===== config.mk =====
export PLATFORM = asap7
export DESIGN_NAME = stream_mux_arb_flat
export DESIGN_NICKNAME = d
export VERILOG_FILES = /design/src/rtl/stream_mux_arb_if.sv /design/src/rtl/stream_mux_arb.sv /design/src/flat_wrapper.sv
export SDC_FILE = /design/constraint.sdc
export NUM_CORES = 1
export LEC_CHECK = 0
export BUFFER_PORTS_ARGS = -buffer_cell BUFx2_ASAP7_75t_R
export CORE_MARGIN = 1
export CORE_UTILIZATION = 53
export CORNER = WC
export DETAILED_ROUTE_END_ITERATION = 6
export PLACE_DENSITY = 0.88
export SETUP_SLACK_MARGIN = 10.0
export SLEW_MARGIN = 20
export SYNTH_ARGS = -nofsm -noshare
export SYNTH_HDL_FRONTEND = slang
export SYNTH_SLANG_ARGS = --single-unit

===== constraint.sdc =====
# times in ps, capacitances in fF
create_clock -name clk -period 1020 [get_ports clk]
set_input_delay 204 -clock clk [delete_from_list [all_inputs] [get_ports clk]]
set_output_delay 204 -clock clk [all_outputs]
set_load 2 [all_outputs]

===== src/rtl/stream_mux_arb_if.sv =====
// Stream bundle between the N:1 multiplexer and its producers/consumer.
// master = the side that drives the channel inputs; slave = the mux itself.
interface stream_mux_arb_if #(
    parameter int WIDTH  = 17,
    parameter int NUM_CH = 4,
    parameter int SEL_W  = 2
);
    logic [NUM_CH*WIDTH-1:0] in_data;
    logic [NUM_CH-1:0]       in_valid;
    logic [NUM_CH-1:0]       in_last;
    logic [NUM_CH-1:0]       in_ready;
    logic [SEL_W-1:0]        select;
    logic [WIDTH-1:0]        out_data;
    logic                    out_last;
    logic [SEL_W-1:0]        out_ch;
    logic                    out_valid;
    logic                    out_ready;

    modport master (
        output in_data, in_valid, in_last, select, out_ready,
        input  in_ready, out_data, out_last, out_ch, out_valid
    );

    modport slave (
        input  in_data, in_valid, in_last, select, out_ready,
        output in_ready, out_data, out_last, out_ch, out_valid
    );
endinterface


===== src/rtl/stream_mux_arb.sv =====
// Registered N:1 stream multiplexer with packet locking on in_last and
// either select-driven (MODE=0) or round-robin (MODE=1) channel arbitration.
module stream_mux_arb #(
    parameter int WIDTH  = 17,
    parameter int NUM_CH = 4,
    parameter int SEL_W  = 2,
    parameter int MODE   = 0
) (
    input  logic            clk,
    input  logic            reset,
    stream_mux_arb_if.slave bus
);
    typedef enum logic {IDLE, LOCKED} state_t;

    state_t           state, state_nxt;
    logic [SEL_W-1:0] lock_ch;
    logic [SEL_W-1:0] rr_ptr;
    logic [SEL_W-1:0] grant;
    logic             grant_ok;
    logic             can_load;
    logic             xfer;
    logic             sel_valid;
    logic             sel_last;
    logic [WIDTH-1:0] sel_data;

    logic [WIDTH-1:0] data_p1;
    logic             last_p1;
    logic [SEL_W-1:0] ch_p1;
    logic             vld_p1;

    assign can_load = !vld_p1 || bus.out_ready;

    always_comb begin : grant_logic
        logic found;
        int   idx;
        grant    = '0;
        grant_ok = 1'b0;
        found    = 1'b0;
        idx      = 0;
        if (state == LOCKED) begin
            grant    = lock_ch;
            grant_ok = 1'b1;
        end else if (MODE == 0) begin
            // Looping over channels keeps an out-of-range select from indexing past in_valid.
            for (int k = 0; k < NUM_CH; k++) begin
                if (int'(bus.select) == k && bus.in_valid[k]) begin
                    grant    = SEL_W'(k);
                    grant_ok = 1'b1;
                end
            end
        end else begin
            for (int i = 1; i <= NUM_CH; i++) begin
                idx = (int'(rr_ptr) + i) % NUM_CH;
                if (!found && bus.in_valid[idx]) begin
                    found    = 1'b1;
                    grant    = SEL_W'(idx);
                    grant_ok = 1'b1;
                end
            end
        end
    end

    always_comb begin
        sel_data  = '0;
        sel_valid = 1'b0;
        sel_last  = 1'b0;
        for (int k = 0; k < NUM_CH; k++) begin
            if (grant == SEL_W'(k)) begin
                sel_data  = bus.in_data[k*WIDTH +: WIDTH];
                sel_valid = bus.in_valid[k];
                sel_last  = bus.in_last[k];
            end
        end
    end

    assign xfer = grant_ok && can_load && sel_valid;

    always_comb begin
        bus.in_ready = '0;
        for (int k = 0; k < NUM_CH; k++) begin
            if (grant_ok && can_load && grant == SEL_W'(k)) begin
                bus.in_ready[k] = 1'b1;
            end
        end
    end

    always_ff @(posedge clk) begin
        if (reset) begin
            state <= IDLE;
        end else begin
            state <= state_nxt;
        end
    end

    always_comb begin
        state_nxt = state;
        case (state)
            IDLE:    if (xfer && !sel_last) state_nxt = LOCKED;
            LOCKED:  if (xfer && sel_last)  state_nxt = IDLE;
            default: state_nxt = IDLE;
        endcase
    end

    always_ff @(posedge clk) begin
        if (reset) begin
            lock_ch <= '0;
            rr_ptr  <= SEL_W'(NUM_CH - 1);
        end else begin
            if (xfer && state == IDLE && !sel_last) begin
                lock_ch <= grant;
            end
            if (xfer && sel_last) begin
                rr_ptr <= grant;
            end
        end
    end

    // Stage p1: output register; drain and reload happen on the same edge.
    always_ff @(posedge clk) begin
        if (reset) begin
            vld_p1  <= 1'b0;
            data_p1 <= '0;
            last_p1 <= 1'b0;
            ch_p1   <= '0;
        end else if (can_load) begin
            vld_p1 <= xfer;
            if (xfer) begin
                data_p1 <= sel_data;
                last_p1 <= sel_last;
                ch_p1   <= grant;
            end
        end
    end

    assign bus.out_valid = vld_p1;
    assign bus.out_data  = data_p1;
    assign bus.out_last  = last_p1;
    assign bus.out_ch    = ch_p1;
endmodule


===== src/flat_wrapper.sv =====
// flat-port wrapper written by rule: the top's interface ports become plain ports
module stream_mux_arb_flat 
#(
    parameter int WIDTH  = 17,
    parameter int NUM_CH = 4,
    parameter int SEL_W  = 2,
    parameter int MODE   = 0
)
  (clk, reset, bus_in_data, bus_in_valid, bus_in_last, bus_select, bus_out_ready, bus_in_ready, bus_out_data, bus_out_last, bus_out_ch, bus_out_valid);
  stream_mux_arb_if #(.WIDTH(WIDTH), .NUM_CH(NUM_CH), .SEL_W(SEL_W)) bus_i ();
  input  logic clk;
  input  logic reset;
  input wire logic [$bits(bus_i.in_data)-1:0] bus_in_data;
  input wire logic [$bits(bus_i.in_valid)-1:0] bus_in_valid;
  input wire logic [$bits(bus_i.in_last)-1:0] bus_in_last;
  input wire logic [$bits(bus_i.select)-1:0] bus_select;
  input wire logic [$bits(bus_i.out_ready)-1:0] bus_out_ready;
  output wire logic [$bits(bus_i.in_ready)-1:0] bus_in_ready;
  output wire logic [$bits(bus_i.out_data)-1:0] bus_out_data;
  output wire logic [$bits(bus_i.out_last)-1:0] bus_out_last;
  output wire logic [$bits(bus_i.out_ch)-1:0] bus_out_ch;
  output wire logic [$bits(bus_i.out_valid)-1:0] bus_out_valid;
  assign bus_i.in_data = bus_in_data;
  assign bus_i.in_valid = bus_in_valid;
  assign bus_i.in_last = bus_in_last;
  assign bus_i.select = bus_select;
  assign bus_i.out_ready = bus_out_ready;
  assign bus_in_ready = bus_i.in_ready;
  assign bus_out_data = bus_i.out_data;
  assign bus_out_last = bus_i.out_last;
  assign bus_out_ch = bus_i.out_ch;
  assign bus_out_valid = bus_i.out_valid;
  stream_mux_arb #(.WIDTH(WIDTH), .NUM_CH(NUM_CH), .SEL_W(SEL_W), .MODE(MODE)) u_core (.clk(clk), .reset(reset), .bus(bus_i));
endmodule

==> results of run 1 <==
## cell usage after synthesis
cell type / instances / share of area
NOR3x1: 1 / 0.0053
NAND3x2: 1 / 0.0097
BUFx12f: 1 / 0.0087
OAI21x1: 3 / 0.012
NAND2x1: 28 / 0.082
INVx1: 26 / 0.038
OA211x2: 23 / 0.089
AO221x1: 1 / 0.0049
BUFx6f: 5 / 0.024
AND2x2: 55 / 0.16
OA222x2: 1 / 0.0058
NOR2x1: 2 / 0.0058
AOI21x1: 3 / 0.012
AND3x1: 6 / 0.017
BUFx3: 11 / 0.032
AO21x1: 41 / 0.12
DFFHQNx1: 24 / 0.23
OR3x1: 1 / 0.0029
OR2x6: 1 / 0.0058
OA21x2: 21 / 0.071
BUFx2: 20 / 0.049
OA22x2: 1 / 0.0049
AO211x2: 1 / 0.0078
## sequential cells by signal (all words and copies together) (netlist names)
register and count:
u_core.bus.out_last 1, u_core.bus.out_valid 1, u_core.bus.out_ch 2, u_core.state 1
u_core.bus.out_data 17, u_core.lock_ch 2
## routing by layer
metal | part of all wire | vias up | wire, um | track usage
M5 | 0.12 | 0 | 78 | 0.0614
M2 | 0.33 | 1271 | 223 | 0.184
M1 | - | 1052 | - | -
M4 | 0.12 | 77 | 78 | 0.0363
M7 | 0 | - | 0 | 0
M3 | 0.44 | 193 | 293 | 0.169
M6 | 0 | 0 | 0 | 0
## power by group
part | switching (uW) | internal, uW | leakage (uW)
logic | 19.3 | 24.0 | 0.371
registers | 2.86 | 27.8 | 0.0659
clock network | 6.71 | 3.77 | 0.00471
## critical path, cell delays in order
cell and delay, ps:
BUFx2 32, INVx1 27, AOI21x1 41, OAI21x1 43, BUFx2 109, AND3x1 69
BUFx2 34
## area by class of cell
type                            instances  area, um^2
Clock buffer                            4       0.335
Multi-Input combinational cell        190        18.5
Fill cell                             298        17.8
Timing Repair Buffer                  109        7.95
Sequential cell                        24        7.00
Inverter                               26        1.14
Tap cell                               54        1.57
## worst max-delay path by stage
stage	endpoint	depth (start not counted)	slack (ps)
3_5_place_dp	bus_in_ready[3]	7	252
4_1_cts	bus_in_ready[3]	7	252
3_3_place_gp	bus_in_ready[3]	7	263
6_report	bus_in_ready[3]	7	251
2_1_floorplan	bus_in_ready[1]	6	360
5_1_grt	bus_in_ready[1]	7	235
## cells by family (layout without fill, tap and decap cells)
| kind of cell | Yosys count | in the layout | synth area share |
|---|---|---|---|
| flip-flops | 24 | 24 | 0.233 |
| AO/OA/AOI/OAI | 95 | 95 | 0.327 |
| buffers and inverters | 63 | 139 | 0.151 |
| AND/OR/NAND/NOR | 95 | 95 | 0.289 |
## through the flow
step | std cells | util
floorplan | 277 | -
global placement | 403 | 0.665
detailed placement | 403 | 0.665
CTS | 407 | 0.671
global route | 407 | 0.671
finish | 407 | 0.671
==> flow_metrics.env, run 1 <==
export IMPL_cts_root_buf="BUFx2"
export IMPL_ctsHoldBuffers=0
export IMPL_grt_pass1_wl_um=1060
export IMPL_post_cts_resized=0
export IMPL_max_slew_margin=0.366
export IMPL_cts_setup_buffers=0
export IMPL_synth_nets=358
export IMPL_tns_ps=0
export IMPL_finalHoldViolCount=0
export IMPL_dp_slack_ps=252
export IMPL_worst_slack_ps=251
export IMPL_die_area_um2=90.8
export IMPL_fin_crit_ps=769
export IMPL_r2r_worst_path_cells=6
export IMPL_yosysSeqAreaShare=0.233
export IMPL_drt_first_pass_iters=4
export IMPL_place_hpwl_um=529
export IMPL_mostFrequentLayoutCell="BUFx2"
export IMPL_ant_nets=0
export IMPL_final_cell_mix="112 x BUFx2, 55 x AND2x2, 41 x AO21x1"
export IMPL_hold_slack_ps=101
export IMPL_grt_max_degree=39
export IMPL_timing_rr_end="u_core.bus.out_data[11]"
export IMPL_startpoint_type="input pin"
export IMPL_synth_area_um2=30.0
export IMPL_outcome="finished clean"
export IMPL_fmax_mhz=1300
export IMPL_viasPerCell=6.37
export IMPL_cts_buffers=3
export IMPL_p_leak_uw=0.441
export IMPL_wl_um=673
export IMPL_hold_end="u_core.bus.out_last"
export IMPL_wire_per_inst_um=1.65
export IMPL_synthCells=277
export IMPL_dpl_cell_area_um2=36.1
export IMPL_worstReg2RegStart="u_core.state"
export IMPL_min_delay_path_depth=3
export IMPL_clk_latency_ps=74
export IMPL_tightest_slew_ps=203
export IMPL_num_antenna_cells=0
export IMPL_drtIter0Drc=79
export IMPL_io_pins=106
export IMPL_grt_pass1_vias=2546
export IMPL_setup_viol=0
export IMPL_cp_arrival_ps=565
export IMPL_final_cell_area_um2=36.5
export IMPL_crit_fanout=38
export IMPL_drive_gt1_frac=0.615
export IMPL_drv_cap=0
export IMPL_syn_to_final_growth_pct=21.5
export IMPL_rsz0062_at_grt="no"
export IMPL_clock_skew_ps=6.99
export IMPL_cts_clk_slew_worst_paths_ps=65
export IMPL_fin_crit_sh=0.754
export IMPL_core_um2=54.3
export IMPL_drv_slew=0
export IMPL_grt_overflow=0
export IMPL_power_uw=85.0
export IMPL_htreeDepth=1
export IMPL_cp_required_ps=816
export IMPL_cts_sinks=24
export IMPL_routabilityCongestion=0.518
export IMPL_port_buffers=105
export IMPL_p_per_area_nw_per_um2=2330
export IMPL_finish_net_count=435
export IMPL_vias=2593
export IMPL_synth_cell_type_count=23
export IMPL_cts_buffer_depth=2
export IMPL_hold_path_startpoint="u_core.bus.out_last"
export IMPL_floorplan_initialDensity=0.553
export IMPL_drc=0
export IMPL_ys_warnings_count=1
export IMPL_ir_worst_vdd_mv=0.703
export IMPL_cp_startpoint="bus_select[1]"
export IMPL_grt_usage=0.0915
export IMPL_syn_avg_cell_area_um2=0.108
export IMPL_r2r_setup_slack_ps=391
export IMPL_cts_tree="built"
export IMPL_die_h_um=9.53
export IMPL_yosys_register_bits=24
export IMPL_worst_setup_path_end_kind="output port"
export IMPL_critical_path_class="input pin to output port"
export IMPL_hold_path_class="flip-flop to flip-flop"
export IMPL_num_rows=27
export IMPL_die_w_um=9.53
(Power assumes the default switching activity.)
==> inputs of run 2 (changes only) <==
--- a/config.mk
+++ b/config.mk
@@ -7,10 +7,10 @@
 export LEC_CHECK = 0
 export BUFFER_PORTS_ARGS = -buffer_cell BUFx2_ASAP7_75t_R
 export CORE_MARGIN = 1
-export CORE_UTILIZATION = 53
+export CORE_UTILIZATION = 44
 export CORNER = WC
 export DETAILED_ROUTE_END_ITERATION = 6
-export PLACE_DENSITY = 0.88
+export PLACE_DENSITY = 0.78
 export SETUP_SLACK_MARGIN = 10.0
 export SLEW_MARGIN = 20
 export SYNTH_ARGS = -nofsm -noshare
==> constraint.sdc (replaced) <==
# times in ps, capacitances in fF
create_clock -name clk -period 657 [get_ports clk]
set_input_delay 131.4 -clock clk [delete_from_list [all_inputs] [get_ports clk]]
set_output_delay 131.4 -clock clk [all_outputs]
set_load 2 [all_outputs]
==> run 2 against run 1 <==
Final area is 1.3% higher. Clock power increased by 43%. Hold slack worse by 38 ps. Global-route usage fell by 1.3 points. Die area up 16%. Count of clock-buffer cells in the layout decreased by 1. Largest power group unchanged.
==> flow_metrics.env, run 2 (same netlist as run 1, synthesis figures left out) <==
export IMPL_cts_clk_slew_worst_paths_ps=65
export IMPL_grt_pass1_vias=2626
export IMPL_die_h_um=10.3
export IMPL_die_w_um=10.3
export IMPL_ir_worst_vdd_mv=1.05
export IMPL_io_pins=106
export IMPL_cts_tree="built"
export IMPL_dp_slack_ps=67.1
export IMPL_clock_skew_ps=5.73
export IMPL_floorplan_initialDensity=0.452
export IMPL_mostFrequentLayoutCell="BUFx2"
export IMPL_cts_buffer_depth=2
export IMPL_max_slew_margin=0.353
export IMPL_final_cell_area_um2=36.9
export IMPL_cts_sinks=24
export IMPL_startpoint_type="flip-flop"
export IMPL_drtIter0Drc=49
export IMPL_finalHoldViolCount=0
export IMPL_cts_root_buf="BUFx2"
export IMPL_drt_first_pass_iters=3
export IMPL_fillers=406
export IMPL_grt_overflow=0
export IMPL_drc=0
export IMPL_ant_nets=0
export IMPL_critical_path_class="flip-flop to output port"
export IMPL_grt_pass1_wl_um=1110
export IMPL_place_inst=412
export IMPL_fin_crit_sh=0.946
export IMPL_wl_um=677
export IMPL_cp_arrival_ps=490
export IMPL_routabilityCongestion=0.525
export IMPL_cts_setup_buffers=0
export IMPL_p_leak_uw=0.447
export IMPL_dpl_cell_area_um2=36.7
export IMPL_cts_buffers=3
export IMPL_grt_usage=0.0790
export IMPL_htreeDepth=1
export IMPL_clk_latency_ps=74
export IMPL_largest_reg_flops=17
export IMPL_viasPerCell=6.16
export IMPL_finish_net_count=438
export IMPL_syn_to_final_growth_pct=23.0
export IMPL_worst_setup_path_end_kind="output port"
export IMPL_wire_per_inst_um=1.63
export IMPL_drv_slew=0
export IMPL_rsz0062_at_grt="no"
export IMPL_fin_crit_ps=622
export IMPL_drv_cap=0
export IMPL_setup_viol=0
export IMPL_vias=2564
export IMPL_die_area_um2=105
export IMPL_final_cell_mix="113 x BUFx2, 55 x AND2x2, 41 x AO21x1"
export IMPL_p_per_area_nw_per_um2=3540
export IMPL_hold_path_class="input pin to flip-flop"
export IMPL_layout_cells_non_filler=416
export IMPL_grt_max_degree=23
export IMPL_fmax_mhz=1610
export IMPL_outcome="finished clean"
export IMPL_port_buffers=105
export IMPL_tightest_slew_ps=207
export IMPL_place_hpwl_um=542
export IMPL_post_cts_resized=0
export IMPL_power_uw=131
export IMPL_drive_gt1_frac=0.618
export IMPL_tns_ps=0
export IMPL_worst_slack_ps=35.4
export IMPL_ctsHoldBuffers=0
export IMPL_crit_fanout=22
export IMPL_num_antenna_cells=0
export IMPL_core_um2=66.5
export IMPL_cp_required_ps=526
export IMPL_num_rows=30
## run 2: changes by cell type in the layout (fill, tap and decap cells not counted)
cell | before | now
BUFx2 | 112 | 113
BUFx4f | 1 | 0
BUFx5 | 0 | 1
BUFx6f | 0 | 1
INVx3 | 0 | 1
## run 2: area by class of cell
class | count | area, um^2 | area share
clock buffers | 3 | 0.219 | 0.00592
repair buffers | 112 | 8.28 | 0.224
multi-input cells | 190 | 18.5 | 0.500
flip-flops and latches | 24 | 7.00 | 0.189
inverters | 26 | 1.14 | 0.0308
well taps | 60 | 1.75 | 0.0474
clock inverters | 1 | 0.0729 | 0.00197
## run 2: power breakdown
part	switching [uW]	internal, uW
Sequential	4.37	43.2
Clock	10.7	4.27
Combinational	30.0	37.9
## run 2: metal layers
metal / share of wire / wire, um / global-route usage / vias to the layer above
M3: 0.45 / 303 / 0.153 / 172
M1: - / - / - / 1058
M7: 0 / 0 / 0 / -
M5: 0.10 / 68 / 0.0471 / 0
M4: 0.10 / 68 / 0.0326 / 69
M6: 0 / 0 / 0 / 0
M2: 0.35 / 236 / 0.155 / 1265
## run 2: metrics by stage
stage	hold slack, ps	utilization
final	63.0	0.556
after floorplan	98.1	-
after CTS	61.5	0.556
after global placement	101	0.551
after global routing	60.4	0.556
after detailed placement	102	0.551
## run 2: worst max-delay path: stages (launching register included)
cell and delay [ps]:
DFFHQNx1 145, NAND2x1 56, OAI21x1 41, BUFx2 80
AND3x1 57, BUFx2 33
## run 2: path summary, 6_finish.rpt
| path | cells after the start | slack [ps] | startpoint | to |
|---|---|---|---|---|
| max | 5 | 35 | u_core.state | bus_in_ready[3] |
| min | 2 | 63 | reset | u_core.bus.out_last |
| max reg2reg | 7 | 108 | u_core.state | u_core.bus.out_data[14] |
| min reg2reg | 3 | 100 | u_core.bus.out_last | u_core.bus.out_last |
==> inputs of run 3 (changes only) <==
--- a/config.mk
+++ b/config.mk
@@ -7,10 +7,10 @@
 export LEC_CHECK = 0
 export BUFFER_PORTS_ARGS = -buffer_cell BUFx2_ASAP7_75t_R
 export CORE_MARGIN = 1
-export CORE_UTILIZATION = 44
+export CORE_UTILIZATION = 49
 export CORNER = WC
 export DETAILED_ROUTE_END_ITERATION = 6
-export PLACE_DENSITY = 0.78
+export PLACE_DENSITY = 0.82
 export SETUP_SLACK_MARGIN = 10.0
 export SLEW_MARGIN = 20
 export SYNTH_ARGS = -nofsm -noshare
==> constraint.sdc (replaced) <==
# times in ps, capacitances in fF
create_clock -name clk -period 620 [get_ports clk]
set_input_delay 124 -clock clk [delete_from_list [all_inputs] [get_ports clk]]
set_output_delay 124 -clock clk [all_outputs]
set_load 2 [all_outputs]
==> run 3 against run 2 <==
Clock skew grew 2.2 ps. Sequential share of layout area is essentially flat. Count of clock-buffer cells in the layout is the same. Combinational power grew 7.3%. Highest routed layer unchanged. Die area shrank 8.3%. Wire length shrank 1.2%. Core utilization grew 7.5 points. Critical path type unchanged. Largest cell class unchanged.
==> flow_metrics.env, run 3 (same netlist as run 1, synthesis figures left out) <==
export IMPL_rsz0062_at_grt="no"
export IMPL_syn_to_final_growth_pct=23.4
export IMPL_slowest_stage="DFFHQNx2"
export IMPL_routedLengthm2_um=240
export IMPL_cts_sinks=24
export IMPL_drv_slew=0
export IMPL_fmax_mhz=1710
export IMPL_worst_setup_path_end_kind="output port"
export IMPL_final_cell_area_um2=37.1
export IMPL_p_leak_uw=0.452
export IMPL_die_area_um2=96.6
export IMPL_crit_buf_inv=2
export IMPL_fillers=360
export IMPL_crit_fanout=21
export IMPL_core_um2=58.8
export IMPL_cts_root_buf="BUFx2"
export IMPL_cts_buffer_depth=2
export IMPL_dpl_cell_area_um2=36.8
export IMPL_post_cts_resized=0
export IMPL_fin_crit_sh=0.945
export IMPL_grt_pass1_wl_um=1100
export IMPL_place_hpwl_um=535
export IMPL_finalHoldViolCount=0
export IMPL_ant_nets=0
export IMPL_wl_um=669
export IMPL_critical_path_class="flip-flop to output port"
export IMPL_num_antenna_cells=0
export IMPL_cp_required_ps=496
export IMPL_drive_gt1_frac=0.623
export IMPL_startpoint_type="flip-flop"
export IMPL_htreeDepth=1
export IMPL_die_w_um=9.83
export IMPL_crit_path_max_incr_delay_ps=139
export IMPL_largest_reg_flops=17
export IMPL_tightest_slew_ps=195
export IMPL_hold_slack_ps=57.3
export IMPL_drv_cap=0
export IMPL_cts_tree="built"
export IMPL_crit_chain="NOR2x1 -> AO21x1 -> BUFx2 -> AND3x1 -> BUFx2"
export IMPL_finish_net_count=440
export IMPL_grt_max_degree=27
export IMPL_clk_latency_ps=74
export IMPL_setup_viol=0
export IMPL_floorplan_initialDensity=0.511
export IMPL_final_cell_mix="114 x BUFx2, 55 x AND2x2, 41 x AO21x1"
export IMPL_grt_usage=0.0862
export IMPL_wl_m4_um=63
export IMPL_grt_overflow=0
export IMPL_mostFrequentLayoutCell="BUFx2"
export IMPL_p_per_area_nw_per_um2=3770
export IMPL_max_slew_margin=0.390
export IMPL_grt_pass1_vias=2597
export IMPL_outcome="finished clean"
export IMPL_cts_setup_buffers=0
export IMPL_ir_worst_vdd_mv=1.08
export IMPL_drtIter0Drc=38
export IMPL_cp_arrival_ps=462
export IMPL_routabilityCongestion=0.518
export IMPL_vias=2580
export IMPL_tns_ps=0
export IMPL_power_uw=140
export IMPL_num_rows=28
export IMPL_ctsHoldBuffers=0
export IMPL_drt_first_pass_iters=3
export IMPL_clock_skew_ps=7.92
export IMPL_viasPerCell=6.23
export IMPL_die_h_um=9.83
export IMPL_cp_top_family="flip-flops"
export IMPL_cp_common_cell="BUFx2"
export IMPL_port_buffers=105
export IMPL_cts_clk_slew_worst_paths_ps=64
export IMPL_wire_per_inst_um=1.62
export IMPL_io_pins=106
export IMPL_cts_buffers=3
export IMPL_wl_m3_um=297
export IMPL_fin_crit_ps=586
export IMPL_hold_path_class="input pin to flip-flop"
export IMPL_drc=0
-- run 3: cell types whose count changed in the layout (fill, tap and decap cells not counted), sizes merged --
| cell | previous run | this run |
|---|---|---|
| BUF | 115 | 117 |
-- run 3: report_power, final --
group	switching (uW)	leakage (uW)	internal (uW)
Sequential	4.64	0.0665	45.8
Combinational	32.3	0.382	40.7
Clock	11.3	0.00389	4.52
Total	48.2	0.452	91.0
-- run 3: layout make-up --
| class | count | area, um^2 | share of cell area |
|---|---|---|---|
| clock inverter | 1 | 0.0729 | 0.00197 |
| timing repair buffer | 114 | 8.50 | 0.229 |
| tap | 56 | 1.63 | 0.0441 |
| sequential | 24 | 7.01 | 0.189 |
| inverter | 26 | 1.14 | 0.0307 |
| multi-input combinational | 190 | 18.5 | 0.499 |
| clock buffer | 3 | 0.219 | 0.00590 |
-- run 3: path summary, 6_finish.rpt --
check / startpoint / to / slack, ps / cells after the start
worst min register to register: u_core.bus.out_last / u_core.bus.out_last / 101 / 3
worst min-delay path: reset / u_core.bus.out_last / 57 / 2
worst max-delay path: u_core.state / bus_in_ready[3] / 34 / 5
worst max register to register: u_core.state / u_core.bus.out_data[4] / 91 / 7
-- run 3: layer usage --
layer,up-vias,share of wire,global-route usage
M3,173,0.44,0.165
M7,-,0,0
M4,70,0.094,0.0316
M1,1062,-,-
M2,1275,0.36,0.179
M5,0,0.099,0.0477
M6,0,0,0
-- run 3: stage by stage --
| stage | instances | setup WS (ps) | utilization |
|---|---|---|---|
| after floorplan | 277 | 113 | - |
| after global placement | 410 | 59.0 | 0.625 |
| after global routing | 414 | 15.5 | 0.630 |
| after detailed placement | 410 | 54.3 | 0.625 |
| after CTS | 414 | 16.4 | 0.630 |
| final | 414 | 33.8 | 0.630 |
